`src/rtl/cnt_pkg.sv`:
```
// Shared types and digit-chain increment helpers for the shared counter block.
package cnt_pkg;

  // Upper bound on digits per channel supported by the increment helpers.
  localparam int MAX_SEGMENTS = 8;

  typedef logic [3:0] digit_t;

  typedef enum logic [1:0] {
    IDLE  = 2'd0,
    CALC  = 2'd1,
    WRITE = 2'd2
  } state_t;

  // Digit 0 is the least significant digit.
  typedef digit_t digit_arr_t [MAX_SEGMENTS];

  // Binary increment over the low n digits; digits at or above n pass through.
  function automatic void hex_inc(input digit_arr_t d, input int n, output digit_arr_t q);
    logic carry;
    carry = 1'b1;
    for (int i = 0; i < MAX_SEGMENTS; i++) begin
      q[i] = d[i];
      if (i < n && carry) begin
        q[i]  = d[i] + 4'd1;
        carry = (d[i] == 4'hF);
      end
    end
  endfunction

  // BCD ripple increment over the low n digits: 9 + carry -> 0, carry continues.
  function automatic void bcd_inc(input digit_arr_t d, input int n, output digit_arr_t q);
    logic carry;
    carry = 1'b1;
    for (int i = 0; i < MAX_SEGMENTS; i++) begin
      q[i] = d[i];
      if (i < n && carry) begin
        if (d[i] == 4'd9) begin
          q[i] = 4'd0;
        end else begin
          q[i]  = d[i] + 4'd1;
          carry = 1'b0;
        end
      end
    end
  endfunction

endpackage

```
`src/rtl/cnt_share_ctrl_rr_arbiter.sv`:
```
// Round-robin picker: one-hot winner from req, priority pointer advances
// to the channel after the winner whenever the FSM accepts a grant.
module rr_arbiter #(
  parameter int NUM_REQ = 2,
  parameter int IDXW    = 1
) (
  input  logic               clk,
  input  logic               reset,
  input  logic [NUM_REQ-1:0] req,
  input  logic               accept,
  output logic [NUM_REQ-1:0] gnt,
  output logic [IDXW-1:0]    gnt_idx
);

  logic [IDXW-1:0] ptr;

  // Scan from the priority pointer upward, wrapping, and take the first request.
  always_comb begin
    int   c;
    logic found;
    gnt     = '0;
    gnt_idx = '0;
    found   = 1'b0;
    c       = 0;
    for (int k = 0; k < NUM_REQ; k++) begin
      c = int'(ptr) + k;
      if (c >= NUM_REQ) c = c - NUM_REQ;
      if (!found && req[IDXW'(c)]) begin
        found             = 1'b1;
        gnt[IDXW'(c)]     = 1'b1;
        gnt_idx           = IDXW'(c);
      end
    end
  end

  // Priority pointer: channel after the one just accepted becomes top priority.
  always_ff @(posedge clk) begin
    if (reset) begin
      ptr <= '0;
    end else if (accept) begin
      ptr <= (gnt_idx == IDXW'(NUM_REQ - 1)) ? '0 : gnt_idx + IDXW'(1);
    end
  end

endmodule

```
`src/rtl/cnt_share_ctrl.sv`:
```
// Shared hex/decimal incrementer time-multiplexed across NUM_REQ button
// channels. Each request is a 3-cycle read-modify-write (IDLE/CALC/WRITE);
// clears are immediate and abort an in-flight update of the same channel.
module cnt_share_ctrl
  import cnt_pkg::*;
#(
  parameter string MODE         = "HEX",
  parameter int    NUM_SEGMENTS = 4,
  parameter int    NUM_REQ      = 2
) (
  input  logic                                       clk,
  input  logic                                       reset,
  input  logic [NUM_REQ-1:0]                         req_pulse,
  input  logic [NUM_REQ-1:0]                         clr_pulse,
  output logic [NUM_REQ-1:0][NUM_SEGMENTS-1:0][3:0]  encoded,
  output logic [NUM_REQ-1:0][NUM_SEGMENTS-1:0]       digit_point,
  output logic [NUM_REQ-1:0]                         grant,
  output logic [NUM_REQ-1:0]                         pending,
  output logic [NUM_REQ-1:0]                         dropped
);

  localparam int IDXW   = (NUM_REQ > 1) ? $clog2(NUM_REQ) : 1;
  localparam bit IS_DEC = (MODE == "DEC");

  state_t                            state;
  logic [IDXW-1:0]                   gnt_idx;
  logic [NUM_SEGMENTS-1:0][3:0]      operand_r;
  logic [NUM_SEGMENTS-1:0][3:0]      result_r;
  logic [NUM_SEGMENTS-1:0][3:0]      inc_val;

  logic [NUM_REQ-1:0]                arb_req;
  logic [NUM_REQ-1:0]                win_onehot;
  logic [IDXW-1:0]                   win_idx;
  logic                              accept;
  logic [NUM_REQ-1:0]                served;
  logic                              abort;

  // A channel being cleared this cycle cannot win: its pending bit is going
  // away and its count is being zeroed, so an increment would be stale.
  assign arb_req = pending & ~clr_pulse;
  assign accept  = (state == IDLE) && (|arb_req);
  assign served  = accept ? win_onehot : '0;
  assign abort   = (state != IDLE) && clr_pulse[gnt_idx];

  rr_arbiter #(
    .NUM_REQ (NUM_REQ),
    .IDXW    (IDXW)
  ) u_arb (
    .clk     (clk),
    .reset   (reset),
    .req     (arb_req),
    .accept  (accept),
    .gnt     (win_onehot),
    .gnt_idx (win_idx)
  );

  // Increment of the latched operand, digit chain selected by MODE.
  always_comb begin
    digit_arr_t d_in;
    digit_arr_t d_out;
    d_in    = '{default: '0};
    d_out   = '{default: '0};
    inc_val = '0;
    for (int i = 0; i < NUM_SEGMENTS; i++) d_in[i] = operand_r[i];
    if (IS_DEC) bcd_inc(d_in, NUM_SEGMENTS, d_out);
    else        hex_inc(d_in, NUM_SEGMENTS, d_out);
    for (int i = 0; i < NUM_SEGMENTS; i++) inc_val[i] = d_out[i];
  end

  // Sequencer plus count register file; clears are applied last so they win.
  always_ff @(posedge clk) begin
    if (reset) begin
      state       <= IDLE;
      gnt_idx     <= '0;
      grant       <= '0;
      operand_r   <= '0;
      result_r    <= '0;
      encoded     <= '0;
      digit_point <= '1;
    end else begin
      case (state)
        IDLE: begin
          if (accept) begin
            gnt_idx   <= win_idx;
            operand_r <= encoded[win_idx];
            grant     <= win_onehot;
            state     <= CALC;
          end
        end
        CALC: begin
          if (abort) begin
            grant <= '0;
            state <= IDLE;
          end else begin
            result_r <= inc_val;
            state    <= WRITE;
          end
        end
        WRITE: begin
          grant <= '0;
          state <= IDLE;
          if (!abort) begin
            encoded[gnt_idx]        <= result_r;
            digit_point             <= '1;
            digit_point[gnt_idx][0] <= 1'b0;
          end
        end
        default: begin
          grant <= '0;
          state <= IDLE;
        end
      endcase
      for (int i = 0; i < NUM_REQ; i++) begin
        if (clr_pulse[i]) encoded[i] <= '0;
      end
    end
  end

  // Request latch per channel; a new pulse beats the service clear, and a
  // pulse landing on an already-pending channel is lost but remembered.
  always_ff @(posedge clk) begin
    if (reset) begin
      pending <= '0;
      dropped <= '0;
    end else begin
      for (int i = 0; i < NUM_REQ; i++) begin
        if (clr_pulse[i]) begin
          pending[i] <= 1'b0;
          dropped[i] <= 1'b0;
        end else if (req_pulse[i]) begin
          if (pending[i] && !served[i]) dropped[i] <= 1'b1;
          pending[i] <= 1'b1;
        end else if (served[i]) begin
          pending[i] <= 1'b0;
        end
      end
    end
  end

endmodule
```
`config.mk`:
```
export PLATFORM = ihp-sg13g2
export DESIGN_NAME = cnt_share_ctrl
export DESIGN_NICKNAME = d
export VERILOG_FILES = /design/src/rtl/cnt_pkg.sv /design/src/rtl/cnt_share_ctrl_rr_arbiter.sv /design/src/rtl/cnt_share_ctrl.sv
export SDC_FILE = /design/constraint.sdc
export NUM_CORES = 1
export LEC_CHECK = 0
export BUFFER_PORTS_ARGS = -buffer_cell sg13g2_buf_2
export CAP_MARGIN = 20
export CORE_ASPECT_RATIO = 0.6
export CORE_UTILIZATION = 30
export CTS_CLUSTER_DIAMETER = 80
export DETAILED_ROUTE_END_ITERATION = 8
export PLACE_DENSITY = 0.49
export SLEW_MARGIN = 30
export SYNTH_ARGS = -nofsm -noshare
export SYNTH_HDL_FRONTEND = slang
export SYNTH_SLANG_ARGS = --single-unit
```
`constraint.sdc`:
```
create_clock -name clk -period 1 [get_ports clk]
set_input_delay 0.15 -clock clk [delete_from_list [all_inputs] [get_ports clk]]
set_output_delay 0.15 -clock clk [all_outputs]
set_load 0.02 [all_outputs]
```
# == After elaboration in Yosys (flattened, before gate mapping) ==
# Index checks and enable logic that the tools add are counted.
# totals
reg_bits,82
inputBits,6
# classes
n_addsub,8
order_cmp,9
eq_ne,7
mux,41
bitwise,5
reduce_logical,24
# op_table
operator,n
16-bit two-way mux,3
32-bit bitwise mux,1
1-bit two-way mux,21
"4-bit by 1-bit adder with 4-bit output, second input constant",4
16-bit demux with 1-bit select,1
2-bit two-way mux,7
"4-bit equality test, second input constant",3
4-bit two-way mux,3
2-bit AND reduction,6
1-bit logical AND,8
8-bit NOT,1
2-bit one-hot mux with 2 select lines,2
"1-bit by 3-bit less-than comparator with 1-bit output, second input constant",2
2-bit nonzero test,3
2-bit OR reduction,3
4-bit demux with 1-bit select,1
"1-bit by 2-bit less-than comparator with 1-bit output, second input constant",2
"2-bit inequality test, second input constant",2
"1-bit >= comparator, second input constant",3
1-bit zero test,3
"1-bit by 1-bit adder with 2-bit output, second input constant",1
2-bit bitwise AND,1
1-bit demux with 1-bit select,2
"2-bit by 1-bit equality test with 1-bit output, second input constant",1
9 further kinds,10

# == Longest topological paths before layout ==
# Gate-level depths: netlist of run 1.
# depth
depth_word,13
mapped_depth,6
depth_no_buf,4

# == By module ==
# From an unflattened synthesis of run 1, not the netlist that was laid out.
# unflattened
hier_cells,405
hier_area_um2,6687.9
# modules_own_cells
mod,instances,cells_per_inst,area_each_um2,seq_area_each_um2
cnt_share_ctrl,1,396,6562.7,3674.2
rr_arbiter,1,9,125.2,49.0

# == Least setup slack after synthesis of run 1 ==
# Ideal clock, no wire load.
# synth_path
path_kind,register to register
startpoint,reg pending[0]
endpoint,reg operand_r[10] in the netlist's numbering
setup_ns,0.130
t_arrival_ns,0.874
setup_slack_ns,-0.004
path_stages_with_launch,7
synth_period_minus_slack_ns,1.004
cell_sequence,dfrbpq_1 > nand3b_1 > buf_2 > buf_2 > mux2_1 > nor2_1 > nor3_1
# synth_between
elab_chain_len,9
word_cells_on_any_way,15
# synth_lines
element,line,text
start: declaration,cnt_share_ctrl.sv:18,"output logic [NUM_REQ-1:0] pending,"
start signal: assignment,cnt_share_ctrl.sv:123,pending <= '0;
start signal: indexed assignment,cnt_share_ctrl.sv:128,pending[i] <= 1'b0;
start signal: indexed assignment,cnt_share_ctrl.sv:132,pending[i] <= 1'b1;
2-bit bitwise AND (*),cnt_share_ctrl.sv:40,assign arb_req = pending & ~clr_pulse;
1-bit two-way mux (implied by the code) (2 in a row),cnt_share_ctrl_rr_arbiter.sv:28,if (!found && req[IDXW'(c)]) begin
1-bit two-way mux,cnt_share_ctrl_rr_arbiter.sv:28,
1-bit zero test,cnt_share_ctrl_rr_arbiter.sv:28,
1-bit logical AND,cnt_share_ctrl_rr_arbiter.sv:28,
1-bit two-way mux,cnt_share_ctrl_rr_arbiter.sv:28,
16-bit two-way mux (implied by the code) (2 in a row),cnt_share_ctrl.sv:85,operand_r <= encoded[win_idx];
end signal: assignment,cnt_share_ctrl.sv:85,
end: declaration,cnt_share_ctrl.sv:27,logic [NUM_SEGMENTS-1:0][3:0] operand_r;
# Mark *: on every way between the ends. The rest lies on a longest branch, timed or not. The select of a mux whose other input is x is not followed.
# A chain may end at the register's enable or synchronous reset.

# == Final worst setup path of run 1 ==
# layout_path
startpoint,reg operand_r[0] in the netlist's numbering
endpoint,reg result_r[15] in the netlist's numbering
# layout_between
elab_chain_len,4
# layout_lines
element,line,text
4-bit equality test,cnt_pkg.sv:26,carry = (d[i] == 4'hF);
1-bit two-way mux (2 in a row),cnt_pkg.sv:24,if (i < n && carry) begin
4-bit two-way mux,cnt_pkg.sv:24,
end signal: assignment,cnt_share_ctrl.sv:95,result_r <= inc_val;
end: declaration,cnt_share_ctrl.sv:28,logic [NUM_SEGMENTS-1:0][3:0] result_r;
# No other way between the ends.

==> results of run 1 <==
-- kinds of logic (layout without fill, tap and decap cells) --
kind of cell / after synthesis / count (layout)
multiplexers: 17 / 17
AND/OR/NAND/NOR: 178 / 178
AO/OA/AOI/OAI: 64 / 64
other: 2 / 82
flip-flops: 75 / 75
buffers and inverters: 38 / 162
XOR/XNOR: 15 / 15
-- report_power, final --
group	internal, W	switching (W)
Sequential	0.00414	0.0000331
Clock	0.00241	0.00104
Combinational	0.000136	0.000207
-- flip-flops by register name, summed over array words and instances (netlist names) --
name	flops
state	2
grant	1
u_arb.ptr	1
result_r	16
encoded	32
gnt_idx	1
operand_r	16
pending	2
digit_point	2
dropped	2
-- cells in the final DEF, fill, tap and decap left out, drive strengths merged --
cell	Yosys	final
tiehi	1	81
nor4	5	5
xnor2	12	12
nand3b	2	2
dfrbpq	75	75
buf	30	149
nand4	5	5
nand3	7	7
nand2	67	67
xor2	3	3
mux2	17	17
tielo	1	1
nand2b	6	6
o21ai	13	13
and2	3	3
a21o	1	1
nor3	29	29
or2	2	2
inv	8	13
or4	1	1
a21oi	50	50
nor2b	1	1
nor2	48	48
and4	2	2
-- stage by stage --
stage	hold WS (ps)	cell area, sq um
after floorplan	253	7140
final	35.2	9350
after global routing	16.9	9350
after CTS	16.9	8930
after detailed placement	280	7980
after global placement	273	7980
-- final cells by class --
class	instances	area, sq um
Sequential cell	75	3690
Clock buffer	17	749
Inverter	8	45.4
Tie cell	82	595
Clock inverter	5	27.2
Timing Repair Buffer	132	1470
Fill cell	1255	11500
Multi-Input combinational cell	274	2770
-- worst max path at each step --
stage	endpoint	cells after the start	from
global placement	result_r[7]	8	clr_pulse[0]
finish	result_r[15]	6	operand_r[0]
floorplan	result_r[14]	5	operand_r[1]
global route	result_r[15]	6	operand_r[6]
detailed placement	result_r[15]	6	operand_r[3]
CTS	result_r[15]	6	operand_r[0]
-- per-layer routing --
layer	part of all wire (%)	track usage (%)	up-vias
Metal5	0	0	-
Metal1	-	-	1683
Metal2	48	13.0	1417
Metal4	0.58	0	0
Metal3	51	11.7	28
-- critical path: cells and delay by family, from the launching register on --
| kind | cells | cell delay [ps] |
|---|---|---|
| simple gates | 2 | 290 |
| buf+inv | 2 | 250 |
| flops | 1 | 190 |
| xor+xnor | 1 | 90 |
| compound gates | 1 | 80 |
-- what timing repair did --
item / in CTS / in global routing
setup endpoints to repair: 23 / 64
setup buffers: 8 / 11
pin swaps: 10 / 29
resized for setup: 16 / 53
==> metrics.log, run 1 <==
INFO  metric run_status = complete, but fails checks
INFO  metric violations = max-fanout violations, negative setup slack
INFO  metric regToRegStartpoint = operand_r[0]
INFO  metric static-leakage-power = ~780 nW
INFO  metric max-cap-violations = 0
INFO  metric global_route_wire_length_before_repair = between 20000 and 25000 microns
INFO  metric worst_slack_at_placement = -82.7 ps
INFO  metric clk_latency = approximately 290 ps
INFO  metric critPathKind = reg2reg
INFO  metric syn-instance-count = 389
INFO  metric placed_cells_incl_taps = 552
INFO  metric fin_util = between 40% and 50%
INFO  metric metal3WireLength = 7790 microns
INFO  metric worst_clock_skew = around 5.5 ps
INFO  metric worst_r2r_path_depth = 6
INFO  metric place.detailed.hpwl = roughly 11000 microns
INFO  metric synthFlopType = sg13g2_dfrbpq_1
INFO  metric groute.usage.overall = about 6.2%
INFO  metric chipHeight = approximately 150 microns
INFO  metric die_width = between 200 and 250 microns
INFO  metric number_of_cell_rows = 29
INFO  metric synth_top_area_cell = sg13g2_dfrbpq_1
INFO  metric final.period_utilization = 102%
INFO  metric yosys.cell_types.count = 29
INFO  metric insertedDiodeCount = 0
INFO  metric worst_ep_required_time = 1170 ps
INFO  metric vdd_ir_drop_max = between 10000 and 15000 uV
INFO  metric worst_ep_arrival_time = between 1000 and 1500 ps
INFO  metric cts.sink_count = 75
INFO  metric synthXorXnorAreaFrac = under 10%
INFO  metric critical-path-max-stage-delay = 190 ps
INFO  metric antenna_violating_nets_post_route = 0
INFO  metric synthSimpleGateAreaFrac = 22.3%
INFO  metric dr.first_iter.drc_count = between 100 and 150
INFO  metric tritoncts_buffer_count = 17
INFO  metric detailroute.wirelength.metal4 = ~88 microns
INFO  metric setup_slack = -20.2 ps
INFO  metric layout.nets = 596
INFO  metric report.final.setup_viol = 1
INFO  metric synth_warn = 1
INFO  metric synth_top_area_share = a little under three fifths
INFO  metric critical_path.startpoint_type = flip-flop
INFO  metric share_of_cell_area_taken_by_muxes_after_synthesis = 4.71%
INFO  metric core_area = between 20000 and 25000 sq um
INFO  metric rsz_0062_raised_after_global_routing = yes
INFO  metric number_of_global_route_vias_before_repair = around 3400
INFO  metric number_of_antenna_violations_at_the_first_check_in_global_routing = 0
INFO  metric synth_common_cells = sg13g2_dfrbpq_1 (75), sg13g2_nand2_1 (67), sg13g2_a21oi_1 (49)
INFO  metric post_synth_instance_area = around 6600 sq um
INFO  metric dominant_combinational_cell_family_by_area_after_synthesis = simple AND/OR/NAND/NOR gates
INFO  metric worst_slew_pin_slew = around 270 ps
INFO  metric routed_wl = 15200 microns
INFO  metric postSynthAreaPerCell = 16.8 sq um
INFO  metric max_fanout_violation_count = 1
INFO  metric hp-class = in2reg
INFO  metric compound_gate_portion_of_the_synthesized_area = under 10%
INFO  metric layout_min_cycle_time = a little over 1000 ps
INFO  metric area.growth.synth_to_final = 42.6%
INFO  metric achievable-frequency = just under 1000 MHz
INFO  metric num_io_pins = between 50 and 60
INFO  metric final-instance-count-excl-fill = just under 600
INFO  metric power_consumption = about 0.008 W
INFO  metric cts.htree.levels = 4
INFO  metric holdPathEnd = pending[1]
INFO  metric post_route_cells_drive_above_1_share = between 20 and 25%
INFO  metric die_outline_area = between 30000 and 40000 sq um
INFO  metric power.density_cell_area = approximately 850 nW/um^2
INFO  metric fin_setup_tns = -20.2 ps
INFO  metric post-synth-top-count-cell = sg13g2_dfrbpq_1
INFO  metric report.final.hold_viol_count = 0
INFO  metric drc_errors = 0
INFO  metric grt_max_degree = 17
INFO  metric route.detailed.vias_per_inst = between 5 and 6
INFO  metric synth.yosys.seq_area_share = 56.1%
INFO  metric ctsLongestPathBuffers = 2
INFO  metric place.port_buffers = 44
INFO  metric worst_r2r_endpoint = result_r[15]
INFO  metric critical_path.max_fanout = 4
INFO  metric clkTransAtPathRegs = 30 ps
INFO  metric r2r_setup_slack = -20 ps
INFO  metric vias = ~3100
INFO  metric cts_hold_buf = 0
INFO  metric clockRootBuffer = sg13g2_buf_8
INFO  metric well_tap_count = 0
INFO  metric tritoncts = built
INFO  metric synth-seq-cells = 75
INFO  metric count_of_pins_over_their_slew_limit = 0
INFO  metric hold-path-cell-count = 3
INFO  metric firstDrtPassIters = 4
INFO  metric wl_metal2 = between 7000 and 8000 microns
INFO  metric synth.area.top_cells = sg13g2_dfrbpq_1 (56%), sg13g2_nand2_1 (7.4%), sg13g2_a21oi_1 (6.8%), sg13g2_nor2_1 (5.2%), sg13g2_mux2_1 (4.7%)
INFO  metric grt-ovfl-total = 0
INFO  metric slew_headroom = around 89%
INFO  metric timing.critical_path.cells = nand4_1, buf_4, nor4_2, buf_2, xnor2_1, a21oi_1
INFO  metric detail_route.wl_per_cell = roughly 26 microns
INFO  metric worst_setup_path_end_kind = flip-flop
INFO  metric slowest_stage = sg13g2_dfrbpq_2
INFO  metric hold_path_startpoint = req_pulse[1]
INFO  metric finalWeightedCongestion = roughly 0.48
INFO  metric start_util = 31.5%
Power figures use the tool's default switching activity.
==> run 2: changes to the inputs <==
--- a/config.mk
+++ b/config.mk
@@ -7,10 +7,10 @@
 export LEC_CHECK = 0
 export BUFFER_PORTS_ARGS = -buffer_cell sg13g2_buf_2
 export CAP_MARGIN = 20
-export CORE_ASPECT_RATIO = 0.6
 export CORE_UTILIZATION = 30
 export CTS_CLUSTER_DIAMETER = 80
 export DETAILED_ROUTE_END_ITERATION = 8
+export GPL_TIMING_DRIVEN = 0
 export PLACE_DENSITY = 0.49
 export SLEW_MARGIN = 30
 export SYNTH_ARGS = -nofsm -noshare
==> run 2 against run 1 <==
Clock skew rose by 6.5 ps. Largest power group unchanged. Core utilization rose by 2.2 points. Highest routed layer is now Metal5. Sequential share of layout area shrank 2.4 points. Flip-flop and latch count unchanged. Via count up 5.0%. The flow still finishes with violations (max-fanout violations, negative setup slack). Maximum frequency fell by 2.4%.
==> metrics.log, run 2 (synthesized netlist as in run 1, its figures left out) <==
INFO  metric run_status = complete, but fails checks
INFO  metric violations = max-fanout violations, negative setup slack
INFO  metric grt_max_degree = 17 (unchanged)
INFO  metric place.port_buffers = 43 (-2.3%)
INFO  metric die_width = 183 microns (-19%)
INFO  metric tritoncts_buffer_count = 17 (unchanged)
INFO  metric detailed_place.area = 7670 sq um (-3.9%)
INFO  metric global_route_wire_length_before_repair = 24700 microns (+7.8%)
INFO  metric worst_r2r_endpoint = result_r[14]
INFO  metric setup.worst_path.start = operand_r[1]
INFO  metric dr.first_iter.drc_count = 159 (+23%)
INFO  metric most-common-layout-cells = sg13g2_tiehi (81), sg13g2_buf_2 (65), sg13g2_dfrbpq_1 (65)
INFO  metric report.final.hold_viol_count = 0 (unchanged)
INFO  metric achievable-frequency = 957 MHz (-2.4%)
INFO  metric worst_ep_required_time = 1170 ps (about the same)
INFO  metric detail_route.wl_per_cell = 27.5 microns (+6.9%)
INFO  metric routed_wl = 16700 microns (+9.8%)
INFO  metric place.detailed.hpwl = 11900 microns (+4.0%)
INFO  metric area.growth.synth_to_final = 52.1%
INFO  metric well_tap_count = 0 (unchanged)
INFO  metric start_util = 31.0% (-0.49 points)
INFO  metric detailroute.wirelength.metal4 = 907 microns (+930%)
INFO  metric core_area = 21200 sq um (+1.6%)
INFO  metric ctsLongestPathBuffers = 2 (unchanged)
INFO  metric r2r_setup_slack = -40 ps (-20 ps)
INFO  metric power_consumption = 0.00814 W (+2.2%)
INFO  metric max_ffs_per_register = 32 (unchanged)
INFO  metric max_fanout_violation_count = 1 (unchanged)
INFO  metric cts.sink_count = 75 (unchanged)
INFO  metric cts.htree.levels = 4 (unchanged)
INFO  metric critical_path.startpoint_type = flip-flop
INFO  metric layout.nets = 602 (+1.0%)
INFO  metric firstDrtPassIters = 4 (unchanged)
INFO  metric largestRegisters = encoded x32, operand_r x16, result_r x16
INFO  metric critPathKind = reg2reg
INFO  metric regToRegStartpoint = operand_r[1]
INFO  metric max-cap-violations = 0 (unchanged)
INFO  metric clockRootBuffer = sg13g2_buf_8
INFO  metric post_route_cells_drive_above_1_share = 34.6% (+10 points)
INFO  metric hp-class = in2reg
INFO  metric groute.usage.overall = 6.88% (+0.73 points)
INFO  metric final-instance-count-excl-fill = 609 (+2.7%)
INFO  metric tritoncts = built
INFO  metric worst_clock_skew = 11.9 ps (+6.47 ps)
INFO  metric fillerInstances = 1254 (-0.080%)
INFO  metric critPathCapture = result_r[14]
INFO  metric final_design_area_no_fill = 9970 sq um (+6.6%)
INFO  metric layout_min_cycle_time = 1040 ps (+24.7 ps)
INFO  metric worst_setup_path_end_kind = flip-flop
INFO  metric metal3WireLength = 7210 microns (-7.4%)
INFO  metric placed_cells_incl_taps = 532 (-3.6%)
INFO  metric cts_hold_buf = 0 (unchanged)
INFO  metric chipHeight = 183 microns (+22%)
INFO  metric wl_metal2 = 8570 microns (+16%)
INFO  metric antenna_violating_nets_post_route = 0 (unchanged)
INFO  metric grt-ovfl-total = 0 (unchanged)
INFO  metric worst_ep_arrival_time = 1220 ps (+30 ps)
INFO  metric insertedDiodeCount = 0 (unchanged)
INFO  metric clk_latency = 300 ps (about the same)
INFO  metric worst_slew_pin_slew = 288 ps (+18.0 ps)
INFO  metric report.final.setup_viol = 13 (+12)
INFO  metric vias = 3284 (+5.0%)
INFO  metric mostFrequentLayoutCell = sg13g2_tiehi
INFO  metric power.density_cell_area = 816 nW/um^2 (-4.2%)
INFO  metric number_of_cell_rows = 38 (+31%)
INFO  metric critical_path.max_fanout = 8 (+4)
INFO  metric final.period_utilization = 104% (+2.5 points)
INFO  metric finalWeightedCongestion = 0.490 (+1.5%)
INFO  metric rsz_0062_raised_after_global_routing = yes
INFO  metric num_io_pins = 52 (unchanged)
INFO  metric largest-register = encoded
INFO  metric vdd_ir_drop_max = 5130 uV (-53%)
INFO  metric route.detailed.vias_per_inst = 5.39 (+2.2%)
INFO  metric static-leakage-power = 767 nW (-1.1%)
INFO  metric worst_r2r_path_depth = 6 (unchanged)
INFO  metric drc_errors = 0 (unchanged)
INFO  metric die_outline_area = 33400 sq um (-1.0%)
INFO  metric count_of_pins_over_their_slew_limit = 0 (unchanged)
INFO  metric setup_slack = -44.9 ps (-24.7 ps)
INFO  metric slew_headroom = 88.5% (-0.72 points)
INFO  metric clkTransAtPathRegs = 30 ps (about the same)
INFO  metric hold-path-cell-count = 2 (-1)
INFO  metric number_of_antenna_violations_at_the_first_check_in_global_routing = 0 (unchanged)
INFO  metric number_of_global_route_vias_before_repair = 3371 (-0.41%)
run 2: changes by cell type in the layout (fill, tap and decap cells not counted), moves of 5 or more:
cell            previous run  this run
sg13g2_nand2_2             0        18
sg13g2_buf_2              57        65
sg13g2_nor2_1             38        28
sg13g2_nand2_1            67        49
sg13g2_buf_8              16        23
sg13g2_nor2_2             10        20
sg13g2_a21oi_1            49        36
sg13g2_buf_16             18        23
sg13g2_a21oi_2             1        14
run 2: report_power, final:
group	switching (W)	total [W]	internal, W
clock network	0.00106	0.00358	0.00252
logic	0.000220	0.000375	0.000155
registers	0.0000425	0.00418	0.00414
run 2: stage by stage:
stage          TNS (ps)  hold WS, ps  worst slack (ps)  util (%)
6_report           -275         24.7             -44.9      47.1
5_1_grt           -1800         12.8             -91.4      47.1
4_1_cts            -261         12.2             -51.5      44.3
3_5_place_dp     -24940          278              -692      36.2
3_3_place_gp     -13780          274              -362      35.6
2_1_floorplan         0          253              11.6         -
run 2: worst min path at each step:
stage	start	slack, ps	end
after floorplan	req_pulse[0]	250	pending[0]
after global placement	dropped[1]	270	dropped[1]
after detailed placement	dropped[0]	280	dropped[0]
after CTS	req_pulse[0]	10	pending[0]
after global routing	reset	10	operand_r[15]
final	reset	20	operand_r[15]
run 2: final cells by class:
| class | instances | area, sq um | share of cell area, % |
|---|---|---|---|
| plain buffers | 25 | 379 | 3.80 |
| clock buffers | 27 | 822 | 8.25 |
| clock inverters | 5 | 27.2 | 0.273 |
| inverters | 8 | 52.6 | 0.528 |
| multi-input cells | 274 | 2980 | 29.9 |
| flip-flops and latches | 75 | 3690 | 37.0 |
| tie cells | 82 | 595 | 5.97 |
| repair buffers | 113 | 1420 | 14.3 |
run 2: worst max-delay path: stages (launching register included):
cell and delay [ps]:
sg13g2_dfrbpq_2 190, sg13g2_nand4_1 180, sg13g2_buf_4 130, sg13g2_buf_8 80, sg13g2_nor4_2 140, sg13g2_xnor2_1 120
sg13g2_a21oi_1 80
run 2: layer usage:
metal | vias up | global-route usage, % | share of wire, %
Metal1 | 1718 | - | -
Metal2 | 1472 | 17.2 | 51
Metal3 | 89 | 10.9 | 43
Metal4 | 5 | 0.202 | 5.4
Metal5 | - | 0 | 0.30
run 2: what timing repair did:
item	4_1_cts	5_1_grt
setup buffers	41	12
gates resized for setup	99	86
endpoints found under the setup margin	66	66
pin swaps	39	40
endpoints found under the hold margin	0	0
==> run 3: changes to the inputs <==
--- a/config.mk
+++ b/config.mk
@@ -12,6 +12,8 @@
 export DETAILED_ROUTE_END_ITERATION = 8
 export GPL_TIMING_DRIVEN = 0
 export PLACE_DENSITY = 0.49
+export SKIP_CTS_REPAIR_TIMING = 1
+export SKIP_LAST_GASP = 1
 export SLEW_MARGIN = 30
 export SYNTH_ARGS = -nofsm -noshare
 export SYNTH_HDL_FRONTEND = slang
==> run 3 against run 2 <==
The run still ends with max-fanout violations, negative setup slack unresolved. Via count is 0.49% lower. Clock skew is 7.1 ps lower. Cell count is 0.82% higher. Cell area is 1.5% lower. First-iteration DRC count is 6.3% lower. Non-clock buffer count is 5 higher. Sequential power hardly changed. Clock power hardly changed. Global-route usage is 0.37 points lower. Wire length is 1.4% lower.
==> metrics.log, run 3 (synthesized netlist as in run 1, its figures left out) <==
INFO  metric run_status = complete, but fails checks
INFO  metric violations = max-fanout violations, negative setup slack
INFO  metric routed_wl = 16500 microns (-1.4%)
INFO  metric max_ffs_per_register = 32 (unchanged)
INFO  metric critPathKind = reg2reg
INFO  metric well_tap_count = 0 (unchanged)
INFO  metric grt-ovfl-total = 0 (unchanged)
INFO  metric grt_max_degree = 17 (unchanged)
INFO  metric hold-path-cell-count = 3 (+1)
INFO  metric largestRegisters = encoded x32, operand_r x16, result_r x16
INFO  metric worst_ep_arrival_time = 1280 ps (+60 ps)
INFO  metric critical_path.max_fanout = 8 (unchanged)
INFO  metric tritoncts = built
INFO  metric rsz_0062_raised_after_global_routing = yes
INFO  metric cellInternalPower = 0.00680 W (-0.15%)
INFO  metric clkTransAtPathRegs = 30 ps (about the same)
INFO  metric num_io_pins = 52 (unchanged)
INFO  metric critical_path.startpoint_type = flip-flop
INFO  metric insertedDiodeCount = 0 (unchanged)
INFO  metric ctsLongestPathBuffers = 2 (unchanged)
INFO  metric worst_r2r_path_depth = 6 (unchanged)
INFO  metric static-leakage-power = 769 nW (+0.17%)
INFO  metric hp-class = in2reg
INFO  metric worst_slew_pin_slew = 298 ps (+9.10 ps)
INFO  metric achievable-frequency = 901 MHz (-5.9%)
INFO  metric count_of_pins_over_their_slew_limit = 0 (unchanged)
INFO  metric worst_setup_path_end_kind = flip-flop
INFO  metric die_width = 183 microns (unchanged)
INFO  metric max-cap-violations = 0 (unchanged)
INFO  metric cts.sink_count = 75 (unchanged)
INFO  metric slowest_stage = sg13g2_nand4_1
INFO  metric most-common-layout-cells = sg13g2_tiehi (81), sg13g2_dfrbpq_1 (66), sg13g2_buf_1 (65)
INFO  metric final_design_area_no_fill = 9820 sq um (-1.5%)
INFO  metric groute.usage.overall = 6.52% (-0.37 points)
INFO  metric slew_headroom = 88.1% (-0.36 points)
INFO  metric number_of_cell_rows = 38 (unchanged)
INFO  metric tritoncts_buffer_count = 17 (unchanged)
INFO  metric switching_share = 16.2% (-0.058 points)
INFO  metric start_util = 31.0% (unchanged)
INFO  metric number_of_global_route_vias_before_repair = 3205 (-4.9%)
INFO  metric vias = 3268 (-0.49%)
INFO  metric global_route_wire_length_before_repair = 23300 microns (-5.5%)
INFO  metric antenna_violating_nets_post_route = 0 (unchanged)
INFO  metric timing.critical_path.cells = nand4_1, buf_4, buf_8, nor4_2, xnor2_1, a21oi_1
INFO  metric firstDrtPassIters = 4 (unchanged)
INFO  metric clockRootBuffer = sg13g2_buf_8
INFO  metric fin_setup_tns = -1320 ps (-1040 ps)
INFO  metric layout.nets = 607 (+0.83%)
INFO  metric place.detailed.hpwl = 11900 microns (unchanged)
INFO  metric vdd_ir_drop_max = 20300 uV (+300%)
INFO  metric largest-register = encoded
INFO  metric detailed_place.area = 7670 sq um (unchanged)
INFO  metric layout_min_cycle_time = 1110 ps (+65.3 ps)
INFO  metric switching_power = 0.00132 W (-0.58%)
INFO  metric power.sequential.fraction = 51.5% (about the same)
INFO  metric post_route_cells_drive_above_1_share = 29.0% (-5.7 points)
INFO  metric clk_latency = 300 ps (about the same)
INFO  metric worst_clock_skew = 4.83 ps (-7.09 ps)
INFO  metric worst_ep_required_time = 1170 ps (about the same)
INFO  metric cts.htree.levels = 4 (unchanged)
INFO  metric report.final.setup_viol = 30 (+17)
INFO  metric core_area = 21200 sq um (unchanged)
INFO  metric pwr-share-comb = 4.4% (-0.2 points)
INFO  metric place.port_buffers = 43 (unchanged)
INFO  metric chipHeight = 183 microns (unchanged)
INFO  metric detail_route.wl_per_cell = 26.9 microns (-2.2%)
INFO  metric setup_slack = -110 ps (-65.3 ps)
INFO  metric route.detailed.vias_per_inst = 5.32 (-1.3%)
INFO  metric critical-path-max-stage-delay = 200 ps (about the same)
INFO  metric max_fanout_violation_count = 1 (unchanged)
INFO  metric finalWeightedCongestion = 0.490 (unchanged)
INFO  metric die_outline_area = 33400 sq um (unchanged)
INFO  metric power.density_cell_area = 827 nW/um^2 (+1.3%)
INFO  metric report.final.hold_viol_count = 0 (unchanged)
INFO  metric mostFrequentLayoutCell = sg13g2_tiehi
INFO  metric number_of_antenna_violations_at_the_first_check_in_global_routing = 0 (unchanged)
INFO  metric area.growth.synth_to_final = 49.8%
INFO  metric final.period_utilization = 111% (+6.5 points)
INFO  metric pwr-share-clk = 44.1% (about the same)
INFO  metric dr.first_iter.drc_count = 149 (-6.3%)
INFO  metric drc_errors = 0 (unchanged)
-- run 3: cell types whose count changed in the layout (fill, tap and decap cells not counted), moves of 6 or more --
cell / change
sg13g2_a21oi_1: +6
sg13g2_a21oi_2: -6
sg13g2_buf_1: +19
sg13g2_buf_2: -9
sg13g2_nand2_1: +8
sg13g2_nand2_2: -8
-- run 3: area by class of cell --
cell class | instances | area [sq um]
fillers | 1279 | 11300
flip-flops and latches | 75 | 3690
multi-input cells | 274 | 2900
repair buffers | 117 | 1370
clock buffers | 27 | 822
tie cells | 82 | 595
plain buffers | 26 | 365
inverters | 8 | 49.0
clock inverters | 5 | 27.2
-- run 3: path summary, 6_finish.rpt --
kind                                    from      endpoint  slack, ps
worst max-delay path            operand_r[0]  result_r[14]       -110
worst min-delay path            req_pulse[0]    pending[0]         20
worst max register to register  operand_r[0]  result_r[14]       -110
worst min register to register    dropped[1]    dropped[1]        280
-- run 3: power groups by stage --
stage / Combinational, W / Clock (W) / Sequential, W
final: 0.000359 / 0.00358 / 0.00418
after floorplan: 0.000169 / 0 / 0.00420
after CTS: 0.000258 / 0.00364 / 0.00418
after global placement: 0.000239 / 0 / 0.00421
after detailed placement: 0.000256 / 0 / 0.00421
after global routing: 0.000394 / 0.00376 / 0.00419
-- run 3: critical path, delay by kind of cell (launching register included) --
kind | cells | cell delay [ps]
AND/OR/NAND/NOR | 2 | 350
buffers and inverters | 2 | 230
flip-flops | 1 | 190
XOR/XNOR | 1 | 130
AO/OA/AOI/OAI | 1 | 80
-- run 3: per-layer routing --
| metal | global-route usage, % | vias to the layer above | routed length, microns |
|---|---|---|---|
| Metal1 | - | 1728 | - |
| Metal2 | 16.0 | 1475 | 8800 |
| Metal3 | 10.6 | 60 | 7290 |
| Metal4 | 0 | 5 | 411 |
| Metal5 | 0 | - | 7 |
-- run 3: through the flow --
step	hold slack, ps	power [W]	setup WS (ps)	instances	utilization [%]
after CTS	14.0	0.00808	-521	564	40.3
final	24.9	0.00812	-110	614	46.4
after global placement	274	0.00445	-362	512	35.6
after floorplan	253	0.00437	11.6	469	-
after global routing	14.7	0.00834	-152	614	46.4
after detailed placement	278	0.00447	-692	532	36.2
